### src/rtl/ram_prog_loader.sv
// Streams bytes into the SAP RAM by sequencing the MAR load and RAM write pins.
// Define RAM_LOADER_VERIFY_EN to add a readback check after every write.
module ram_prog_loader #(
  parameter int unsigned ADDR_WIDTH = 4,
  parameter int unsigned DATA_WIDTH = 8,
  parameter int unsigned START_ADDR = 0,
  parameter int unsigned LAST_ADDR  = (2**ADDR_WIDTH) - 1
) (
  input  logic                  clk,
  input  logic                  clear_n,
  input  logic                  start,
  input  logic [DATA_WIDTH-1:0] byte_in,
  input  logic                  byte_valid,
  output logic                  byte_ready,
  output logic [DATA_WIDTH-1:0] bus_out,
  output logic                  bus_drive,
  output logic                  load_mar_reg_n,
  output logic                  write_enable,
  output logic                  prog_mode,
  output logic                  addr_select,
  output logic                  bus_enable_n,
  input  logic [DATA_WIDTH-1:0] ram_rdata,
  output logic                  busy,
  output logic                  done,
  output logic                  error
);

  if (START_ADDR > LAST_ADDR) begin : g_bad_cfg
    $error("ram_prog_loader: START_ADDR must not exceed LAST_ADDR");
  end

  localparam logic [ADDR_WIDTH-1:0] START_A = ADDR_WIDTH'(START_ADDR);
  localparam logic [ADDR_WIDTH-1:0] LAST_A  = ADDR_WIDTH'(LAST_ADDR);
  localparam logic [ADDR_WIDTH-1:0] ONE_A   = ADDR_WIDTH'(1);

  typedef enum logic [2:0] {
    S_IDLE = 3'd0,
    S_WAIT = 3'd1,
    S_LMAR = 3'd2,
    S_WR   = 3'd3,
    S_VCHK = 3'd4,
    S_NEXT = 3'd5,
    S_DONE = 3'd6
  } state_e;

  state_e                  state_q, state_d;
  logic [ADDR_WIDTH-1:0]   addr_q, addr_d;
  logic [DATA_WIDTH-1:0]   byte_q, byte_d;
  logic                    error_q, error_d;

  logic                    byte_ready_q, byte_ready_d;
  logic [DATA_WIDTH-1:0]   bus_out_q, bus_out_d;
  logic                    bus_drive_q, bus_drive_d;
  logic                    load_mar_n_q, load_mar_n_d;
  logic                    we_q, we_d;
  logic                    prog_mode_q, prog_mode_d;
  logic                    addr_select_q, addr_select_d;
  logic                    bus_en_n_q, bus_en_n_d;
  logic                    busy_q, busy_d;
  logic                    done_q, done_d;

`ifndef RAM_LOADER_VERIFY_EN
  logic unused_rdata;
  assign unused_rdata = ^ram_rdata;
`endif

  // Sequencer next-state, address walk and sticky verify flag
  always_comb begin
    state_d = state_q;
    addr_d  = addr_q;
    byte_d  = byte_q;
    error_d = error_q;
    case (state_q)
      S_IDLE, S_DONE: begin
        if (start) begin
          state_d = S_WAIT;
          addr_d  = START_A;
          error_d = 1'b0;
        end else begin
          state_d = state_q;
        end
      end
      S_WAIT: begin
        if (byte_valid) begin
          byte_d  = byte_in;
          state_d = S_LMAR;
        end else begin
          state_d = S_WAIT;
        end
      end
      S_LMAR: state_d = S_WR;
`ifdef RAM_LOADER_VERIFY_EN
      S_WR:   state_d = S_VCHK;
      S_VCHK: begin
        if (ram_rdata != byte_q) begin
          error_d = 1'b1;
        end else begin
          error_d = error_q;
        end
        state_d = S_NEXT;
      end
`else
      S_WR:   state_d = S_NEXT;
      S_VCHK: state_d = S_IDLE;
`endif
      S_NEXT: begin
        if (addr_q == LAST_A) begin
          state_d = S_DONE;
        end else begin
          addr_d  = addr_q + ONE_A;
          state_d = S_WAIT;
        end
      end
      default: state_d = S_IDLE;
    endcase
`ifndef RAM_LOADER_VERIFY_EN
    error_d = 1'b0;
`endif
  end

  // Outputs are decoded from the next state so the pins come straight from flops
  always_comb begin
    byte_ready_d  = 1'b0;
    bus_out_d     = {DATA_WIDTH{1'b0}};
    bus_drive_d   = 1'b0;
    load_mar_n_d  = 1'b1;
    we_d          = 1'b0;
    addr_select_d = 1'b0;
    bus_en_n_d    = 1'b1;
    case (state_d)
      S_WAIT: byte_ready_d = 1'b1;
      S_LMAR: begin
        bus_out_d     = DATA_WIDTH'(addr_d);
        bus_drive_d   = 1'b1;
        addr_select_d = 1'b1;
        load_mar_n_d  = 1'b0;
      end
      S_WR: begin
        bus_out_d   = byte_d;
        bus_drive_d = 1'b1;
        we_d        = 1'b1;
      end
`ifdef RAM_LOADER_VERIFY_EN
      S_VCHK: bus_en_n_d = 1'b0;
`endif
      default: bus_en_n_d = 1'b1;
    endcase
    busy_d      = (state_d != S_IDLE) && (state_d != S_DONE);
    prog_mode_d = busy_d;
    done_d      = (state_d == S_DONE);
  end

  // State, datapath and output registers
  always_ff @(posedge clk or negedge clear_n) begin
    if (!clear_n) begin
      state_q       <= S_IDLE;
      addr_q        <= START_A;
      byte_q        <= {DATA_WIDTH{1'b0}};
      error_q       <= 1'b0;
      byte_ready_q  <= 1'b0;
      bus_out_q     <= {DATA_WIDTH{1'b0}};
      bus_drive_q   <= 1'b0;
      load_mar_n_q  <= 1'b1;
      we_q          <= 1'b0;
      prog_mode_q   <= 1'b0;
      addr_select_q <= 1'b0;
      bus_en_n_q    <= 1'b1;
      busy_q        <= 1'b0;
      done_q        <= 1'b0;
    end else begin
      state_q       <= state_d;
      addr_q        <= addr_d;
      byte_q        <= byte_d;
      error_q       <= error_d;
      byte_ready_q  <= byte_ready_d;
      bus_out_q     <= bus_out_d;
      bus_drive_q   <= bus_drive_d;
      load_mar_n_q  <= load_mar_n_d;
      we_q          <= we_d;
      prog_mode_q   <= prog_mode_d;
      addr_select_q <= addr_select_d;
      bus_en_n_q    <= bus_en_n_d;
      busy_q        <= busy_d;
      done_q        <= done_d;
    end
  end

  assign byte_ready     = byte_ready_q;
  assign bus_out        = bus_out_q;
  assign bus_drive      = bus_drive_q;
  assign load_mar_reg_n = load_mar_n_q;
  assign write_enable   = we_q;
  assign prog_mode      = prog_mode_q;
  assign addr_select    = addr_select_q;
  assign bus_enable_n   = bus_en_n_q;
  assign busy           = busy_q;
  assign done           = done_q;
  assign error          = error_q;

endmodule
### config.mk
export PLATFORM = ihp-sg13g2
export DESIGN_NAME = ram_prog_loader
export DESIGN_NICKNAME = d
export VERILOG_FILES = /design/src/rtl/ram_prog_loader.sv
export SDC_FILE = /design/constraint.sdc
export NUM_CORES = 1
export LEC_CHECK = 0
export BUFFER_PORTS_ARGS = -buffer_cell sg13g2_buf_2
export CAP_MARGIN = 20
export CORE_UTILIZATION = 56
export CTS_CLUSTER_SIZE = 4
export DETAILED_ROUTE_END_ITERATION = 10
export GPL_ROUTABILITY_DRIVEN = 0
export PLACE_DENSITY = 0.95
export SYNTH_ARGS = -nofsm -noshare
export SYNTH_HDL_FRONTEND = slang
export SYNTH_SLANG_ARGS = --single-unit
export TNS_END_PERCENT = 100
### constraint.sdc
create_clock -name clk -period 1.7 [get_ports clk]
set_input_delay 0.255 -clock clk [delete_from_list [all_inputs] [get_ports clk]]
set_output_delay 0.255 -clock clk [all_outputs]
set_load 0.005 [all_outputs]
==> reports/metrics.cfg, run 1 <==
[run_status]
status = completed

[cts]
path_clk_slew_ns = 0.05
postCtsSetupBuffers = 0
numCtsBuffers = 9
clk_latency_ns = 0.22
h-tree-depth = 3
ctsHoldBuffers = 0
cts_buffer_depth = 2
cts.repair.resized = 0
cts-root-buf = buf_2
tritoncts = done
cts_sinks = 30

[sta]
slew_violations = 0
finalClockSkew_ns = 0.005824
tns_ns = 0
hold_violations = 0
worst_pin_slew_ns = 0.2515
slew_headroom_pct = 89.97
fmax_mhz = 858.7
drv_fanout = 0
rsz0062_at_grt = false
fin_crit_sh_pct = 68.50
period_minus_slack_ns = 1.165
setup_viol = 0

[die]
pin_count = 38
die_h_um = 100.3
start_util_pct = 60.83
num_rows = 16
dieArea_um2 = 10050
core_area_um2 = 3919
tap_cells = 0
die_x_um = 100.3

[synthesis]
syn-instance-count = 118
synth_top_area_share_pct = 61.65
synth_most_common_cell = dfrbpq_1
ys_ff_latch = 30
syn_area_um2 = 2384
yosys-top-cells-count = dfrbpq_1 (30), inv_1 (10), mux2_1 (8)
synth.distinct_cells = 28
yosysWarnings = 1
yosysTopAreaCell = dfrbpq_1
syn_nets = 138
synth.avg_cell_area_um2 = 20.20
ys.flop_type = dfrbpq_1
synthTopCellsByArea = dfrbpq_1 (62%), mux2_1 (6.1%), o21ai_1 (2.7%)
synth_seq_area_share_pct = 61.65

[final_layout]
area_delta_synth_final_pct = 13.62
drive_gt1_share_pct = 26.42
fin_cells = 159
final_nets = 179
n_antenna_cell = 0
fin_area_um2 = 2709

[power]
combPwrFrac_pct = 23.0
vdd_ir_drop_max_mv = 4.708
clkPwrFrac_pct = 11.9
power.density_nw_per_um2 = 785.8
intPower_mw = 1.649
pwr-share-seq_pct = 65.1
p_sw_uw = 479.6
p_sw_share_pct = 22.53
finalPower_mw = 2.129
p_leak_nw = 93.46

[critical_path]
worstSetupStartpointType = flip-flop
arrival_ns = 1.27
critPathKind = flip-flop to flip-flop
crit_fanout = 8
required_ns = 1.80
end_kind = flip-flop

[grt]
grt_use_total_pct = 5.705
grt_overflow_total = 0
grt_max_degree = 9
antenna_found_initial = 0
grt_pass1_wl_um = 6062
grt_pass1_vias = 1024

[place]
dpl_cell_area_um2 = 2616
portBuffers = 27
dp_cells = 148
place_hpwl_um = 2818

[min_path]
hold_path.class = input pin to flip-flop

[route]
finalWirelength_um = 3689
vias_per_cell = 6.126
antenna_left = 0
first_pass_iters = 4
wl_per_cell_um = 23.20
drcViolationCount = 0
drt_iter0_markers = 63
via_count = 974

[run]
drv_cap = 0

==> critical path, stage by stage (launching register included) <==
cell and delay, ns:
dfrbpq_1 0.28, nor2b_2 0.21, and2_1 0.18, buf_1 0.19, mux2_1 0.19
==> sequential cells by signal, summed over array words and instances (netlist names), 3 cells and up <==
signal,count
state_q,3
addr_q,4
bus_out,8
byte_q,8
==> stage by stage <==
step / utilization, % / setup slack, ns / hold WS [ns]
2_1_floorplan: - / 0.8296 / 0.2541
3_3_place_gp: 66.76 / 0.5487 / 0.2652
3_5_place_dp: 66.76 / 0.5022 / 0.2678
4_1_cts: 69.12 / 0.5379 / 0.2074
5_1_grt: 69.12 / 0.4634 / 0.1911
6_report: 69.12 / 0.5355 / 0.2221
==> area by class of cell <==
type,count,area [µm²]
repair buffers,36,310.3
multi-input cells,69,760.2
flip-flops and latches,30,1470
clock buffers,9,81.65
tie cells,2,14.52
fillers,172,1210
clock inverters,2,10.89
inverters,11,61.69
==> kinds of logic (layout without fill, tap and decap cells) <==
| group | Yosys count | count (layout) | synth area share, % |
|---|---|---|---|
| simple gates | 43 | 43 | 17.73 |
| flops | 30 | 30 | 61.65 |
| compound gates | 18 | 18 | 8.063 |
| buf+inv | 17 | 58 | 5.860 |
| mux | 8 | 8 | 6.089 |
| other cells | 2 | 2 | 0.6089 |
==> power by group through the flow <==
stage	Sequential [mW]	Clock [mW]	Combinational [mW]
6_report	1.39	0.254	0.489
5_1_grt	1.41	0.299	0.545
3_3_place_gp	1.39	0	0.468
3_5_place_dp	1.40	0	0.487
4_1_cts	1.39	0.265	0.492
2_1_floorplan	1.39	0	0.345
==> metal layers <==
metal | global-route usage (%) | wire length, µm | up-vias
Metal3 | 8.553 | 1611 | 34
Metal4 | 0.2489 | 199 | 2
Metal1 | - | - | 500
Metal2 | 14.83 | 1866 | 438
Metal5 | 0 | 10 | -
==> final timing paths <==
check | start | to | slack [ns] | cells after the start
max in group asynchronous | clear_n | bus_out[4] | 1.02 | 3
setup / recovery | state_q[0] | byte_q[4] | 0.54 | 4
hold / removal | byte_in[6] | byte_q[6] | 0.22 | 2
min in group asynchronous | clear_n | byte_q[0] | 0.28 | 1
hold reg to reg | byte_q[7] | bus_out[7] | 0.28 | 1
setup reg to reg | state_q[0] | byte_q[4] | 0.54 | 4
==> cell usage in the layout (no fill, tap or decap) <==
master / netlist / layout
buf_2: 1 / 36
dfrbpq_1: 30 / 30
inv_1: 10 / 12
buf_1: 3 / 9
mux2_1: 8 / 8
o21ai_1: 7 / 7
and2_1: 6 / 6
nand2_1: 6 / 6
nor2b_1: 6 / 6
nand3_1: 5 / 5
nor2b_2: 3 / 3
a21oi_1: 3 / 3
nor2_1: 3 / 3
and4_1: 3 / 3
a22oi_1: 3 / 3
nand2b_1: 3 / 3
a221oi_1: 3 / 3
nand4_1: 2 / 2
nor3_1: 2 / 2
a21o_1: 2 / 2
nand2_2: 1 / 1
inv_2: 1 / 1
nand3b_1: 1 / 1
nor4_2: 1 / 1
or2_1: 1 / 1
tiehi: 1 / 1
tielo: 1 / 1
Power figures use the tool's default switching activity.
==> inputs of run 2 (changes only) <==
--- a/config.mk
+++ b/config.mk
@@ -5,13 +5,14 @@
 export SDC_FILE = /design/constraint.sdc
 export NUM_CORES = 1
 export LEC_CHECK = 0
+export ABC_AREA = 1
 export BUFFER_PORTS_ARGS = -buffer_cell sg13g2_buf_2
 export CAP_MARGIN = 20
-export CORE_UTILIZATION = 56
+export CORE_UTILIZATION = 51
 export CTS_CLUSTER_SIZE = 4
 export DETAILED_ROUTE_END_ITERATION = 10
 export GPL_ROUTABILITY_DRIVEN = 0
-export PLACE_DENSITY = 0.95
+export PLACE_DENSITY = 0.92
 export SYNTH_ARGS = -nofsm -noshare
 export SYNTH_HDL_FRONTEND = slang
 export SYNTH_SLANG_ARGS = --single-unit
==> constraint.sdc (replaced) <==
create_clock -name clk -period 1.2 [get_ports clk]
set_input_delay 0.18 -clock clk [delete_from_list [all_inputs] [get_ports clk]]
set_output_delay 0.18 -clock clk [all_outputs]
set_load 0.005 [all_outputs]
==> reports/metrics.cfg, run 2 <==
[synthesis]
ys_ff_latch = 30
ys.flop_type = dfrbpq_1
syn_nets = 147
synth_most_common_cell = nand2_1
synth_top_area_share_pct = 65.59
yosys-top-cells-count = nand2_1 (31), dfrbpq_1 (30), inv_1 (18)
synth.avg_cell_area_um2 = 17.64
synth_seq_area_share_pct = 65.59
synthTopCellsByArea = dfrbpq_1 (66%), nand2_1 (10%), inv_1 (4.4%)
yosysTopAreaCell = dfrbpq_1
syn_area_um2 = 2241
yosysWarnings = 1
synth.distinct_cells = 21
syn-instance-count = 127

[die]
dieArea_um2 = 10260
start_util_pct = 53.03
core_area_um2 = 4226
die_h_um = 101.3
num_rows = 17
tap_cells = 0
die_x_um = 101.3
pin_count = 38

[critical_path]
crit_path_start = state_q[0]
worstSetupStartpointType = flip-flop
timing.rr.start = state_q[0]
crit_fanout = 7
arrival_ns = 1.14
reg2reg_depth = 7
r2r-end = bus_out[2]
reg2reg_setup_slack_ns = 0.16
required_ns = 1.30
critPathKind = flip-flop to flip-flop
setup.worst_path.end = bus_out[2]
end_kind = flip-flop

[cts]
tritoncts = done
clk_latency_ns = 0.22
path_clk_slew_ns = 0.05
cts_buffer_depth = 2
numCtsBuffers = 9
postCtsSetupBuffers = 0
h-tree-depth = 3
cts-root-buf = buf_2
ctsHoldBuffers = 0
cts.repair.resized = 0
cts_sinks = 30

[route]
wl_per_cell_um = 19.94
vias_per_cell = 5.240
first_pass_iters = 4
drt_iter0_markers = 24
drcViolationCount = 0
wl_metal3_um = 1208
finalWirelength_um = 3330
wl_metal4_um = 55
wl_metal2_um = 2066
antenna_left = 0
via_count = 875

[power]
p_leak_nw = 118.3
vdd_ir_drop_max_mv = 6.285
combPwrFrac_pct = 21.3
intPower_mw = 2.247
pwr-share-seq_pct = 66.7
p_sw_share_pct = 22.30
clkPwrFrac_pct = 12.1
power.density_nw_per_um2 = 1122
p_sw_uw = 645.0

[place]
dpl_cell_area_um2 = 2484
place_hpwl_um = 2729
dp_cells = 156
portBuffers = 27

[grt]
grt_use_total_pct = 5.005
grt_overflow_total = 0
grt_pass1_vias = 875
grt_pass1_wl_um = 5515
antenna_found_initial = 0
grt_max_degree = 9

[sta]
finalClockSkew_ns = 0.002035
fin_crit_sh_pct = 86.67
tns_ns = 0
slew_headroom_pct = 90.92
setup_viol = 0
drv_fanout = 0
period_minus_slack_ns = 1.040
slew_violations = 0
hold_violations = 0
rsz0062_at_grt = false
worst_pin_slew_ns = 0.2277
fmax_mhz = 961.5

[final_layout]
final_nets = 187
final_cell_mix = buf_2 (36), nand2_1 (31), dfrbpq_1 (30)
layout_commonest_cell = buf_2
final.fill_count = 218
n_antenna_cell = 0
area_delta_synth_final_pct = 14.98
fin_cells = 167
fin_area_um2 = 2576
drive_gt1_share_pct = 25.15

[min_path]
hold_path.class = input pin to flip-flop

[run_status]
status = completed

[run]
drv_cap = 0

run 2: changes by cell type in the layout (fill, tap and decap cells not counted), moves of 3 or more:
cell,delta
a221oi_1,-3
and2_1,-5
nor2b_2,-3
nand2b_1,+4
buf_1,-3
nor2b_1,-4
nor2_1,+4
inv_1,+8
mux2_1,-8
and4_1,-3
a22oi_1,-3
nand2_1,+25
run 2: logic make-up (layout without fill, tap and decap cells):
logic type	count (synthesis)	after routing	share of synthesized area, %
simple gates	60	60	21.86
flops	30	30	65.59
buf+inv	24	64	7.206
compound gates	10	10	4.049
other cells	2	2	0.6478
xor+xnor	1	1	0.6478
run 2: power by group through the flow:
stage          registers [mW]  clock network [mW]  logic [mW]
2_1_floorplan            1.94                   0       0.387
3_3_place_gp             1.94                   0       0.580
3_5_place_dp             1.95                   0       0.621
4_1_cts                  1.93               0.356       0.625
5_1_grt                  1.95               0.400       0.700
6_report                 1.93               0.349       0.615
run 2: per-layer routing:
metal | global-route usage, % | share of wire (%) | up-vias
Metal5 | 0 | 0 | -
Metal4 | 0 | 1.7 | 0
Metal3 | 6.084 | 36 | 16
Metal2 | 15.26 | 62 | 378
Metal1 | - | - | 481
run 2: worst max-delay path, cell delays in order, from the launching register on:
cell and delay (ns):
dfrbpq_1 0.24, inv_4 0.05, nor3_2 0.10, nand2_2 0.10
buf_1 0.15, o21ai_1 0.15, nand2_1 0.09, nand2_1 0.05
run 2: metrics by stage:
step                      worst slack (ns)  hold slack [ns]  power [mW]  utilization [%]
after CTS                           0.1696           0.1545       2.912            60.97
final                               0.1600           0.1641       2.892            60.97
after detailed placement            0.1905           0.2968       2.571            58.78
after global placement              0.2451           0.2896       2.515            58.78
after global routing               0.06070           0.1417       3.052            60.97
after floorplan                     0.3381           0.2747       2.323                -
run 2: layout make-up:
| class | count | area, µm² | area share (%) |
|---|---|---|---|
| inverter | 20 | 116.1 | 4.507 |
| clock inverter | 2 | 10.89 | 0.4225 |
| clock buffer | 9 | 81.65 | 3.169 |
| multi-input combinational | 71 | 595.1 | 23.10 |
| tie | 2 | 14.52 | 0.5634 |
| sequential | 30 | 1470 | 57.04 |
| timing repair buffer | 33 | 288.5 | 11.20 |
run 2: how the worst min path moves through the flow:
| stage | start | endpoint | slack (ns) | cells after the start |
|---|---|---|---|---|
| 5_1_grt | clear_n | bus_out[5] | 0.14 | 1 |
| 3_5_place_dp | byte_q[3] | byte_q[3] | 0.30 | 2 |
| 2_1_floorplan | byte_q[3] | byte_q[3] | 0.27 | 2 |
| 3_3_place_gp | byte_q[3] | byte_q[3] | 0.29 | 2 |
| 6_report | byte_in[3] | byte_q[3] | 0.16 | 3 |
| 4_1_cts | byte_in[3] | byte_q[3] | 0.15 | 3 |
==> inputs of run 3 (changes only) <==
--- a/config.mk
+++ b/config.mk
@@ -6,13 +6,14 @@
 export NUM_CORES = 1
 export LEC_CHECK = 0
 export ABC_AREA = 1
-export BUFFER_PORTS_ARGS = -buffer_cell sg13g2_buf_2
 export CAP_MARGIN = 20
-export CORE_UTILIZATION = 51
+export CORE_AREA = 18 18 81 84
 export CTS_CLUSTER_SIZE = 4
 export DETAILED_ROUTE_END_ITERATION = 10
+export DIE_AREA = 0 0 99 102
+export DONT_BUFFER_PORTS = 1
 export GPL_ROUTABILITY_DRIVEN = 0
-export PLACE_DENSITY = 0.92
+export PLACE_DENSITY = 0.89
 export SYNTH_ARGS = -nofsm -noshare
 export SYNTH_HDL_FRONTEND = slang
 export SYNTH_SLANG_ARGS = --single-unit
==> constraint.sdc (replaced) <==
create_clock -name clk -period 1.1 [get_ports clk]
set_input_delay 0.165 -clock clk [delete_from_list [all_inputs] [get_ports clk]]
set_output_delay 0.165 -clock clk [all_outputs]
set_load 0.005 [all_outputs]
==> reports/metrics.cfg, run 3 (synthesis gave the netlist of run 2 again) <==
[final_layout]
final_cell_mix = nand2_1 (31), dfrbpq_1 (30), inv_1 (20)
regArea_um2 = 1470
drive_gt1_share_pct = 12.50
n_antenna_cell = 0
final_util_pct = 57.56
fin_area_um2 = 2308
layout_commonest_cell = nand2_1
final_nets = 156
multiInputGateArea_um2 = 598.8
final.fill_count = 220
area_delta_synth_final_pct = 2.996

[sta]
slew_violations = 0
drv_fanout = 0
finalClockSkew_ns = 0.009322
period_minus_slack_ns = 1.007
fin_crit_sh_pct = 91.57
slew_headroom_pct = 92.54
setup_viol = 0
fmax_mhz = 992.8
worst_pin_slew_ns = 0.1871
hold_violations = 0
rsz0062_at_grt = false
tns_ns = 0

[die]
start_util_pct = 55.88
tap_cells = 0
die_h_um = 102
num_rows = 17
pin_count = 38
core_area_um2 = 4010
die_x_um = 99
dieArea_um2 = 10100

[grt]
grt_pass1_vias = 800
grt_use_total_pct = 5.246
grt_max_degree = 31
antenna_found_initial = 0
grt_pass1_wl_um = 5349
grt_overflow_total = 0

[cts]
cts_buffer_depth = 2
clk_latency_ns = 0.23
cts_sinks = 30
ctsHoldBuffers = 0
postCtsSetupBuffers = 0
numCtsBuffers = 9
tritoncts = done
h-tree-depth = 3
path_clk_slew_ns = 0.05
cts-root-buf = buf_2

[critical_path]
required_ns = 1.20
worstSetupStartpointType = flip-flop
end_kind = flip-flop
slowest_stage = dfrbpq_1
max_stage_delay_ns = 0.24
cp_top_family = simple AND/OR/NAND/NOR gates
arrival_ns = 1.11
path_cells = inv_4, nor3_2, nand2_2, buf_1, nand2b_1, o21ai_1, nor2_1
cp_num_buf_inv = 2
crit_fanout = 8
critPathKind = flip-flop to flip-flop

[place]
dpl_cell_area_um2 = 2210
portBuffers = 0
place_hpwl_um = 2529

[route]
wl_per_cell_um = 24.42
antenna_left = 0
drcViolationCount = 0
drt_iter0_markers = 67
vias_per_cell = 5.779
first_pass_iters = 4
finalWirelength_um = 3321
via_count = 786

[run_status]
status = completed

[run]
drv_cap = 0

[power]
power.density_nw_per_um2 = 1318
vdd_ir_drop_max_mv = 10.90
p_leak_nw = 115.7

[min_path]
hold_path.class = input pin to async pin

## run 3: changes by cell type in the layout (fill, tap and decap cells not counted)
cell     delta
nor2b_2     +1
nor2b_1     -1
buf_2      -26
buf_1       -5
## run 3: cell type report
type | count | share of cell area, %
multi-input cells | 71 | 25.94
tie cells | 2 | 0.6289
repair buffers | 2 | 0.7075
clock buffers | 9 | 3.538
flip-flops and latches | 30 | 63.68
inverters | 20 | 5.031
clock inverters | 2 | 0.4717
## run 3: report_power, final
part / switching, mW / internal [mW]
sequential: 0.128 / 2.01
combinational: 0.329 / 0.186
clock: 0.228 / 0.165
## run 3: repair_timing
item | in CTS | in global routing
resized for setup | 0 | 2
setup endpoints to repair | 0 | 5
endpoints found under the hold margin | 0 | 0
## run 3: worst paths after layout
path                       startpoint    endpoint  slack [ns]  depth (start not counted)
setup / recovery           state_q[0]  bus_out[7]        0.09                          7
hold / removal                clear_n   byte_q[7]        0.03                          0
setup reg to reg           state_q[0]  bus_out[7]        0.09                          7
hold reg to reg             byte_q[0]   byte_q[0]        0.32                          2
max in group asynchronous     clear_n  byte_ready        1.03                          0
min in group clk           byte_in[2]   byte_q[2]        0.07                          2
## run 3: per-layer routing
| metal | part of all wire (%) | vias up | routed length, µm | track usage, % |
|---|---|---|---|---|
| Metal3 | 38 | 16 | 1275 | 7.172 |
| Metal2 | 60 | 350 | 1979 | 14.57 |
| Metal5 | 0 | - | 0 | 0 |
| Metal1 | - | 420 | - | - |
| Metal4 | 2.0 | 0 | 66 | 0 |
## run 3: per-stage QoR
stage                     setup slack (ns)  power [mW]  std cells  hold slack, ns
after floorplan                     0.2381       2.534        127          0.2620
after global placement              0.1540       2.605        125          0.2780
after detailed placement           0.09325       2.666        125          0.2728
after CTS                          0.06952       3.058        136         0.02487
after global routing              0.005668       3.210        136       0.0009085
final                              0.09274       3.043        136         0.03013
